### config.mk
export PLATFORM = asap7
export DESIGN_NAME = uart_tx
export DESIGN_NICKNAME = d
export VERILOG_FILES = /design/src/rtl/uart_pkg.sv /design/src/rtl/uart_baud_gen.sv /design/src/rtl/uart_tx.sv
export SDC_FILE = /design/constraint.sdc
export NUM_CORES = 1
export LEC_CHECK = 0
export ABC_AREA = 1
export BUFFER_PORTS_ARGS = -buffer_cell BUFx2_ASAP7_75t_R
export CAP_MARGIN = 40
export CORE_UTILIZATION = 30
export CORNER = TC
export DETAILED_ROUTE_END_ITERATION = 16
export HOLD_SLACK_MARGIN = 15.0
export PLACE_DENSITY = 0.57
export SLEW_MARGIN = 20
export SYNTH_ARGS = -nofsm -noshare
export SYNTH_HDL_FRONTEND = slang
export SYNTH_HIERARCHICAL = 1
export SYNTH_MINIMUM_KEEP_SIZE = 0
export SYNTH_SLANG_ARGS = --single-unit
### constraint.sdc
# times in ps, capacitances in fF
create_clock -name clk -period 390 [get_ports clk]
set_clock_uncertainty 5 [all_clocks]
set_input_delay 39 -clock clk [delete_from_list [all_inputs] [get_ports clk]]
set_output_delay 39 -clock clk [all_outputs]
set_load 1 [all_outputs]
### src/rtl/uart_pkg.sv
// ============================================================================
// Module : uart_pkg
// Brief  : Shared state encoding, parity modes and defaults for the UART TX.
// Rev    : 1.0  initial release
// ============================================================================
`default_nettype none

package uart_pkg;

  typedef enum logic [2:0] {
    S_IDLE   = 3'd0,
    S_START  = 3'd1,
    S_DATA   = 3'd2,
    S_PARITY = 3'd3,
    S_STOP   = 3'd4
  } uart_state_t;

  localparam int PAR_NONE = 0;
  localparam int PAR_ODD  = 1;
  localparam int PAR_EVEN = 2;

  localparam int CLK_DIV_DEFAULT = 868;

  // Word is zero-extended by the caller, so padding never changes the result.
  function automatic logic parity_bit(input logic [8:0] word, input int mode);
    return (mode == PAR_ODD) ? ~^word : ^word;
  endfunction

endpackage

`default_nettype wire

### src/rtl/uart_baud_gen.sv
// ============================================================================
// Module : uart_baud_gen
// Brief  : Bit-period down-counter; tick marks the last cycle of each bit.
// Rev    : 1.0  initial release
// ============================================================================
`default_nettype none

module uart_baud_gen
  import uart_pkg::*;
#(
  parameter int CLK_DIV = CLK_DIV_DEFAULT
) (
  input  logic clk,
  input  logic rst,
  input  logic restart,
  output logic tick,
  output logic tick_next
);

  localparam int CW = $clog2(CLK_DIV);

  logic [CW-1:0] r_cnt;

  always_ff @(posedge clk or negedge rst) begin
    if (!rst) begin
      r_cnt <= '0;
    end else if (restart || (r_cnt == '0)) begin
      r_cnt <= CW'(CLK_DIV - 1);
    end else begin
      r_cnt <= r_cnt - 1'b1;
    end
  end

  assign tick      = (r_cnt == '0);
  assign tick_next = (r_cnt == CW'(1));

endmodule

`default_nettype wire

### src/rtl/uart_tx.sv
// ============================================================================
// Module : uart_tx
// Brief  : Parametrised UART transmitter (start, LSB-first data, optional
//          parity, 1/2 stop bits). UART_TX_BREAK_EN adds the brk input.
// Rev    : 1.0  initial release
// ============================================================================
`default_nettype none

module uart_tx
  import uart_pkg::*;
#(
  parameter int CLK_DIV   = CLK_DIV_DEFAULT,
  parameter int DATA_BITS = 8,
  parameter int PARITY    = PAR_NONE,
  parameter int STOP_BITS = 1
) (
  input  logic                 clk,
  input  logic                 rst,
`ifdef UART_TX_BREAK_EN
  input  logic                 brk,
`endif
  input  logic                 start,
  input  logic [DATA_BITS-1:0] data,
  output logic                 ready,
  output logic                 busy,
  output logic                 signal,
  output logic                 done
);

  localparam logic [3:0] C_DATA_BITS = 4'(DATA_BITS);
  localparam logic [3:0] C_LAST_STOP = 4'(STOP_BITS - 1);

  uart_state_t          r_state;
  logic [DATA_BITS-1:0] r_shift;
  logic                 r_par;
  logic [3:0]           r_bit_cnt;
  logic                 r_signal;
  logic                 r_ready;
  logic                 r_busy;
  logic                 r_done;

  logic w_brk;
  logic w_accept;
  logic w_tick;
  logic w_tick_next;

`ifdef UART_TX_BREAK_EN
  assign w_brk = brk;
`else
  assign w_brk = 1'b0;
`endif

  assign w_accept = start & r_ready;

  uart_baud_gen #(
    .CLK_DIV (CLK_DIV)
  ) u_baud (
    .clk       (clk),
    .rst       (rst),
    .restart   (w_accept),
    .tick      (w_tick),
    .tick_next (w_tick_next)
  );

  always_ff @(posedge clk or negedge rst) begin
    if (!rst) begin
      r_state   <= S_IDLE;
      r_shift   <= '0;
      r_par     <= 1'b0;
      r_bit_cnt <= '0;
      r_signal  <= 1'b1;
      r_ready   <= 1'b1;
      r_busy    <= 1'b0;
      r_done    <= 1'b0;
    end else begin
      r_done <= 1'b0;
      // Acceptance also covers the done cycle, giving gap-free back-to-back frames.
      if (w_accept) begin
        r_state   <= S_START;
        r_shift   <= data;
        r_par     <= parity_bit(9'(data), PARITY);
        r_bit_cnt <= '0;
        r_signal  <= 1'b0;
        r_ready   <= 1'b0;
        r_busy    <= 1'b1;
      end else begin
        case (r_state)
          S_IDLE: begin
            // Ready trails the line by a cycle when a break is released.
            r_signal <= ~w_brk;
            r_ready  <= ~w_brk & r_signal;
          end
          S_START: begin
            if (w_tick) begin
              r_state   <= S_DATA;
              r_signal  <= r_shift[0];
              r_shift   <= r_shift >> 1;
              r_bit_cnt <= 4'd1;
            end
          end
          S_DATA: begin
            if (w_tick) begin
              if (r_bit_cnt == C_DATA_BITS) begin
                r_bit_cnt <= '0;
                if (PARITY != PAR_NONE) begin
                  r_state  <= S_PARITY;
                  r_signal <= r_par;
                end else begin
                  r_state  <= S_STOP;
                  r_signal <= 1'b1;
                end
              end else begin
                r_signal  <= r_shift[0];
                r_shift   <= r_shift >> 1;
                r_bit_cnt <= r_bit_cnt + 4'd1;
              end
            end
          end
          S_PARITY: begin
            if (w_tick) begin
              r_state  <= S_STOP;
              r_signal <= 1'b1;
            end
          end
          S_STOP: begin
            if (r_bit_cnt == C_LAST_STOP) begin
              if (w_tick_next) begin
                r_done  <= 1'b1;
                r_ready <= 1'b1;
              end
              if (w_tick) begin
                r_state  <= S_IDLE;
                r_busy   <= 1'b0;
                r_signal <= ~w_brk;
                r_ready  <= ~w_brk;
              end
            end else if (w_tick) begin
              r_bit_cnt <= r_bit_cnt + 4'd1;
            end
          end
          default: r_state <= S_IDLE;
        endcase
      end
    end
  end

  assign ready  = r_ready;
  assign busy   = r_busy;
  assign signal = r_signal;
  assign done   = r_done;

endmodule

`default_nettype wire

==> results.sh, run 1 <==
export IMPL_drtPass1Iterations=4
export IMPL_post_cts_setup_buffers=0
export IMPL_vias=1923
export IMPL_cts_buffer_depth=2
export IMPL_vias_per_cell=5.448
export IMPL_cts_root_buf="BUFx2"
export IMPL_drive_gt1_share_pct=27.24
export IMPL_antenna_cells=0
export IMPL_cts_repair_resized=0
export IMPL_status="complete, no violations"
export IMPL_finalCritPeriodShare_pct=88.68
export IMPL_crit_top_cell="NAND2x2"
export IMPL_syn_area_per_cell_um2=0.1382
export IMPL_finalHoldViolCount=0
export IMPL_die_area_um2=148.3
export IMPL_grt_pass1_wl_um=861
export IMPL_crit_arrival_ps=376
export IMPL_wl_per_cell_um=1.408
export IMPL_grt_usage_pct=4.416
export IMPL_coreArea_um2=101.4
export IMPL_die_w_um=12.18
export IMPL_endpoint_kind="register"
export IMPL_synth_seq_cells=29
export IMPL_synth_area_top_cells="DFFASRHQNx1 (35%), OAI21x1 (9.0%), NAND2x2 (6.6%), NAND2x1 (6.5%), NOR2x1 (6.5%)"
export IMPL_max_slew_margin_pct=59.39
export IMPL_peakVddDrop_uv=3196
export IMPL_setup_violations_final=0
export IMPL_syn_area_um2=31.09
export IMPL_max_clock_freq_ghz=2.891
export IMPL_row_count=37
export IMPL_place_congestion=0.5272
export IMPL_grt_pass1_vias=1866
export IMPL_clkLatencyLatePin_ps=51
export IMPL_ant_nets=0
export IMPL_hold_buffers=9
export IMPL_wl_m3_um=246
export IMPL_synth_top_area_share_pct=35.37
export IMPL_fp_dieH_um=12.18
export IMPL_first_iter_violations=28
export IMPL_pin_count=15
export IMPL_hold_path_class="in -> async"
export IMPL_m2_length_um=212
export IMPL_maxSlewViolCount=0
export IMPL_pre_cts_ws_ps=48.38
export IMPL_worstPathCellList="NAND2x2 > NOR2x2 > INVx3 > NOR2x1 > AOI21x1 > OAI21x1 > NAND2x2 > NAND2x2 > NAND2x2"
export IMPL_syn_to_final_growth_pct=15.38
export IMPL_start_util_pct=30.65
export IMPL_fin_ws_ps=44.14
export IMPL_switching_share_pct=50.40
export IMPL_p_int_uw=259.4
export IMPL_p_leak_nw=23.69
export IMPL_startpoint_type="register"
export IMPL_numCtsBuffers=5
export IMPL_grtUsagem3_pct=8.810
export IMPL_fin_nets=289
export IMPL_ys_types=30
export IMPL_period_minus_slack_ps=345.9
export IMPL_synth_warnings=33
export IMPL_clk_transition_reported_paths_ps=32
export IMPL_netlist_instances=225
export IMPL_grt_max_degree=30
export IMPL_powerDensity_nw_per_um2=14580
export IMPL_m4_length_um=30
export IMPL_htreeDepth=2
export IMPL_pwr_share_seq_pct=30.5
export IMPL_port_buffers=14
export IMPL_wl_um=497
export IMPL_worst_pin_slew_ps=129.9
export IMPL_crit_required_ps=420
export IMPL_grt_ovfl_total=0
export IMPL_use_m4_pct=1.604
export IMPL_dpl_hpwl_um=383.3
export IMPL_p_comb_share_pct=58.4
export IMPL_fin_tns_setup_ps=0
export IMPL_cts_tree="done"
export IMPL_grt_busiest_layer="M2"
export IMPL_max_stage_delay_ps=79
export IMPL_cap_violations=0
export IMPL_crit_fanout=6
export IMPL_rsz0062_at_grt="no"
export IMPL_yosys_area_top_type="DFFASRHQNx1"
export IMPL_drc=0
export IMPL_cts_num_sinks=29
export IMPL_critPathKind="reg -> reg"
export IMPL_crit_slowest_cell="DFFASRHQNx1"
export IMPL_p_sw_uw=263.7
export IMPL_grt_util_m2_pct=10.25
export IMPL_r2r_slack_ps=44
export IMPL_clkPwrFrac_pct=11.1
export IMPL_ys_seq_area_share_pct=35.37
## cell families after synthesis
logic type	count (synthesis)	share of synthesized area (%)
flops	29	35.37
simple gates	84	29.17
other cells	2	0.2814
compound gates	62	22.70
buf+inv	43	9.850
xor+xnor	5	2.627
## cell type report
class / count / area, um^2
Clock buffer: 6 / 0.5395
Clock inverter: 2 / 0.1604
Fill cell: 508 / 65.55
Inverter: 37 / 1.954
Multi-Input combinational cell: 151 / 16.94
Sequential cell: 29 / 10.99
Tap cell: 74 / 2.158
Tie cell: 29 / 1.268
Timing Repair Buffer: 25 / 1.852
## cells in the mapped netlist, drive strengths merged
cell,instances
OR2,2
AOI211,1
AOI21,10
OAI21,24
NOR3,2
DFFASRHQN,29
OR3,3
AO21,13
NAND2,37
OAI22,8
NAND3,5
XNOR2,1
NOR2,25
BUF,6
AND3,3
AND2,6
AND4,1
TIEHI,2
INV,37
OA21,6
XOR2,4
## critical path, delay by kind of cell, from the launching register on
family	cells	cell delay (ps)
flops	1	79
compound gates	2	77
simple gates	6	148
buf+inv	1	17
## sequential cells by signal (all words and copies together), names as in the netlist
register	cells
signal	1
ready	1
busy	1
r_state	3
done	1
u_baud/r_cnt	10
r_shift	8
r_bit_cnt	4
## power by group through the flow
stage	sequential, mW	clock [mW]	combinational (mW)
floorplan	0.148	0	0.307
CTS	0.160	0.0594	0.308
finish	0.159	0.0579	0.306
global route	0.162	0.0617	0.324
global placement	0.162	0	0.306
detailed placement	0.163	0	0.306
## per-stage QoR
stage	utilization [%]	area, um^2	cells	total power, mW	hold WS (ps)
finish	35.37	35.87	353	0.5231	14.63
global route	35.37	35.87	353	0.5478	16.26
CTS	35.37	35.87	353	0.5279	15.40
detailed placement	34.03	34.51	336	0.4685	53.19
global placement	34.03	34.51	336	0.4676	51.56
floorplan	-	32.27	252	0.4547	7.332
## worst paths after layout
path,end,startpoint,depth (start not counted)
max in group asynchronous,signal,rst,2
worst max register to register,r_bit_cnt[0],u_baud/r_cnt[1],9
min in group clk,r_shift[0],data[0],4
worst max-delay path,r_bit_cnt[0],u_baud/r_cnt[1],9
worst min-delay path,u_baud/r_cnt[7],rst,2
worst min register to register,r_shift[7],r_shift[7],1
## cell usage in the layout (no fill, tap or decap), drive strengths merged
master	n
OAI22	8
AND3	3
TIEHI	29
NOR3	2
AO21	13
AND2	6
INV	39
BUF	31
OR3	3
AOI21	10
AOI211	1
AND4	1
XNOR2	1
OAI21	24
NOR2	25
XOR2	4
OR2	2
NAND3	5
OA21	6
DFFASRHQN	29
NAND2	37
## per-layer routing
layer	up-vias	part of all wire, %
M1	788	-
M2	1074	43
M3	52	49
M4	9	6.0
M5	0	1.4
M6	0	0
M7	-	0
No activity file was read; power rests on OpenSTA's default activity.
==> inputs of run 2 (changes only) <==
PLACE_DENSITY = not set   (was 0.57)
clock period = 370 ps   (was 390 ps; I/O delays follow)
==> run 2 against run 1 <==
- first-iteration DRC count rose by 25%
- die area is the same
- sequential share of layout area is 0.26 points lower
- setup slack lost 18 ps
- clock power increased by 2%
- count of clock-buffer cells in the layout increased by 1
- sequential power grew 4%
- largest power group unchanged
==> results.sh, run 2 (same netlist as run 1, synthesis figures left out) <==
export IMPL_drtPass1Iterations=3
export IMPL_grt_usage_pct=4.347
export IMPL_pre_cts_ws_ps=30.27
export IMPL_mostFrequentLayoutCells="BUFx2 (31), INVx1 (30), DFFASRHQNx1 (29), TIEHIx1 (29), OAI21x1 (24)"
export IMPL_fin_nets=293
export IMPL_first_iter_violations=35
export IMPL_start_util_pct=30.65
export IMPL_post_cts_setup_buffers=0
export IMPL_vias_per_cell=5.451
export IMPL_powerDensity_nw_per_um2=15300
export IMPL_cp_num_buf_inv=1
export IMPL_critical_path_top_delay_family="simple AND/OR/NAND/NOR gates"
export IMPL_min_to="r_shift[0]"
export IMPL_drc=0
export IMPL_top_regs="u_baud/r_cnt: 10 flops, r_shift: 8 flops, r_bit_cnt: 4 flops"
export IMPL_wl_um=500
export IMPL_dpl_hpwl_um=398.3
export IMPL_cts_root_buf="BUFx2"
export IMPL_fp_dieH_um=12.18
export IMPL_ant_nets=0
export IMPL_place_congestion=0.5129
export IMPL_cts_repair_resized=0
export IMPL_finalInstanceArea_um2=36.17
export IMPL_worst_pin_slew_ps=115.9
export IMPL_wl_per_cell_um=1.401
export IMPL_hold_path_class="in -> reg"
export IMPL_clkLatencyLatePin_ps=50
export IMPL_grt_pass1_vias=1850
export IMPL_startpoint_type="register"
export IMPL_numCtsBuffers=5
export IMPL_syn_to_final_growth_pct=16.37
export IMPL_r2r_cells=9
export IMPL_r2r_start="u_baud/r_cnt[1]"
export IMPL_finalCritPeriodShare_pct=92.92
export IMPL_p_leak_nw=24.06
export IMPL_cts_tree="done"
export IMPL_coreArea_um2=101.4
export IMPL_grt_ovfl_total=0
export IMPL_peakVddDrop_uv=2987
export IMPL_crit_slowest_cell="DFFASRHQNx1"
export IMPL_clk_transition_reported_paths_ps=30
export IMPL_period_minus_slack_ps=343.8
export IMPL_largest_reg_flops=10
export IMPL_hold_path_depth=4
export IMPL_endpoint_kind="register"
export IMPL_r2r_end="r_bit_cnt[0]"
export IMPL_r2r_slack_ps=26
export IMPL_hold_start="data[0]"
export IMPL_power_uw=553.6
export IMPL_cts_buffer_depth=2
export IMPL_worstPathCellList="NAND2x2 > NOR2x2 > INVx3 > NOR2x1 > AOI21x1 > OAI21x1 > NAND2x2 > NAND2x2 > NAND2x2"
export IMPL_grt_pass1_wl_um=841
export IMPL_htreeDepth=2
export IMPL_setup_violations_final=0
export IMPL_pin_count=15
export IMPL_grt_max_degree=26
export IMPL_port_buffers=14
export IMPL_max_slew_margin_pct=63.78
export IMPL_cap_violations=0
export IMPL_critPathKind="reg -> reg"
export IMPL_fin_ws_ps=26.19
export IMPL_crit_required_ps=397
export IMPL_vias=1946
export IMPL_crit_top_cell="NAND2x2"
export IMPL_fin_util_pct=35.67
export IMPL_final_common_cell="BUFx2"
export IMPL_fin_tns_setup_ps=0
export IMPL_crit_arrival_ps=371
export IMPL_largest_register="u_baud/r_cnt"
export IMPL_cts_num_sinks=29
export IMPL_finalHoldViolCount=0
export IMPL_hold_buffers=11
export IMPL_die_area_um2=148.3
export IMPL_die_w_um=12.18
export IMPL_drive_gt1_share_pct=28.27
export IMPL_placed_area_um2=34.69
export IMPL_status="complete, no violations"
export IMPL_max_stage_delay_ps=78
export IMPL_crit_fanout=6
export IMPL_row_count=37
export IMPL_max_clock_freq_ghz=2.909
export IMPL_maxSlewViolCount=0
export IMPL_antenna_cells=0
export IMPL_rsz0062_at_grt="no"
[run 2: changes by cell type in the layout (fill, tap and decap cells not counted), sizes merged]
| cell | change |
|---|---|
| BUF | +5 |
| INV | -1 |
[run 2: power breakdown]
part / internal (mW) / switching, mW
Clock: 0.0264 / 0.0325
Sequential: 0.127 / 0.0386
Combinational: 0.124 / 0.205
Total: 0.278 / 0.276
[run 2: how the worst max path moves through the flow]
stage	slack, ps	cells past startpoint	to	start
3_3_place_gp	35	9	r_bit_cnt[0]	u_baud/r_cnt[1]
5_1_grt	14	9	r_bit_cnt[0]	u_baud/r_cnt[1]
6_report	26	9	r_bit_cnt[0]	u_baud/r_cnt[1]
4_1_cts	25	9	r_bit_cnt[0]	u_baud/r_cnt[1]
2_1_floorplan	48	9	r_bit_cnt[0]	u_baud/r_cnt[1]
3_5_place_dp	30	9	r_bit_cnt[0]	u_baud/r_cnt[1]
[run 2: cell type report]
type | instances | area, um^2
Fill cell | 493 | 65.25
Clock inverter | 1 | 0.07290
Tie cell | 29 | 1.268
Sequential cell | 29 | 10.99
Multi-Input combinational cell | 151 | 16.94
Clock buffer | 7 | 0.6124
Inverter | 37 | 1.954
Timing Repair Buffer | 29 | 2.172
Tap cell | 74 | 2.158
[run 2: per-layer routing]
metal  GRT usage [%]  up-vias  wire, um
M3             8.872       60       250
M5             1.216        0        12
M2             9.750     1079       212
M7                 0        -         0
M6                 0        0         0
M1                 -      798         -
M4             1.363        9        24
[run 2: worst min-delay path, cell delays in order]
cell and delay [ps]:
BUFx2 15, AO21x1 20, NAND2x1 12, OAI21x1 8
[run 2: through the flow]
stage          hold slack (ps)  instances
2_1_floorplan            5.332        252
3_3_place_gp             50.28        338
3_5_place_dp             52.51        338
4_1_cts                  17.98        357
5_1_grt                  17.93        357
6_report                 20.42        357
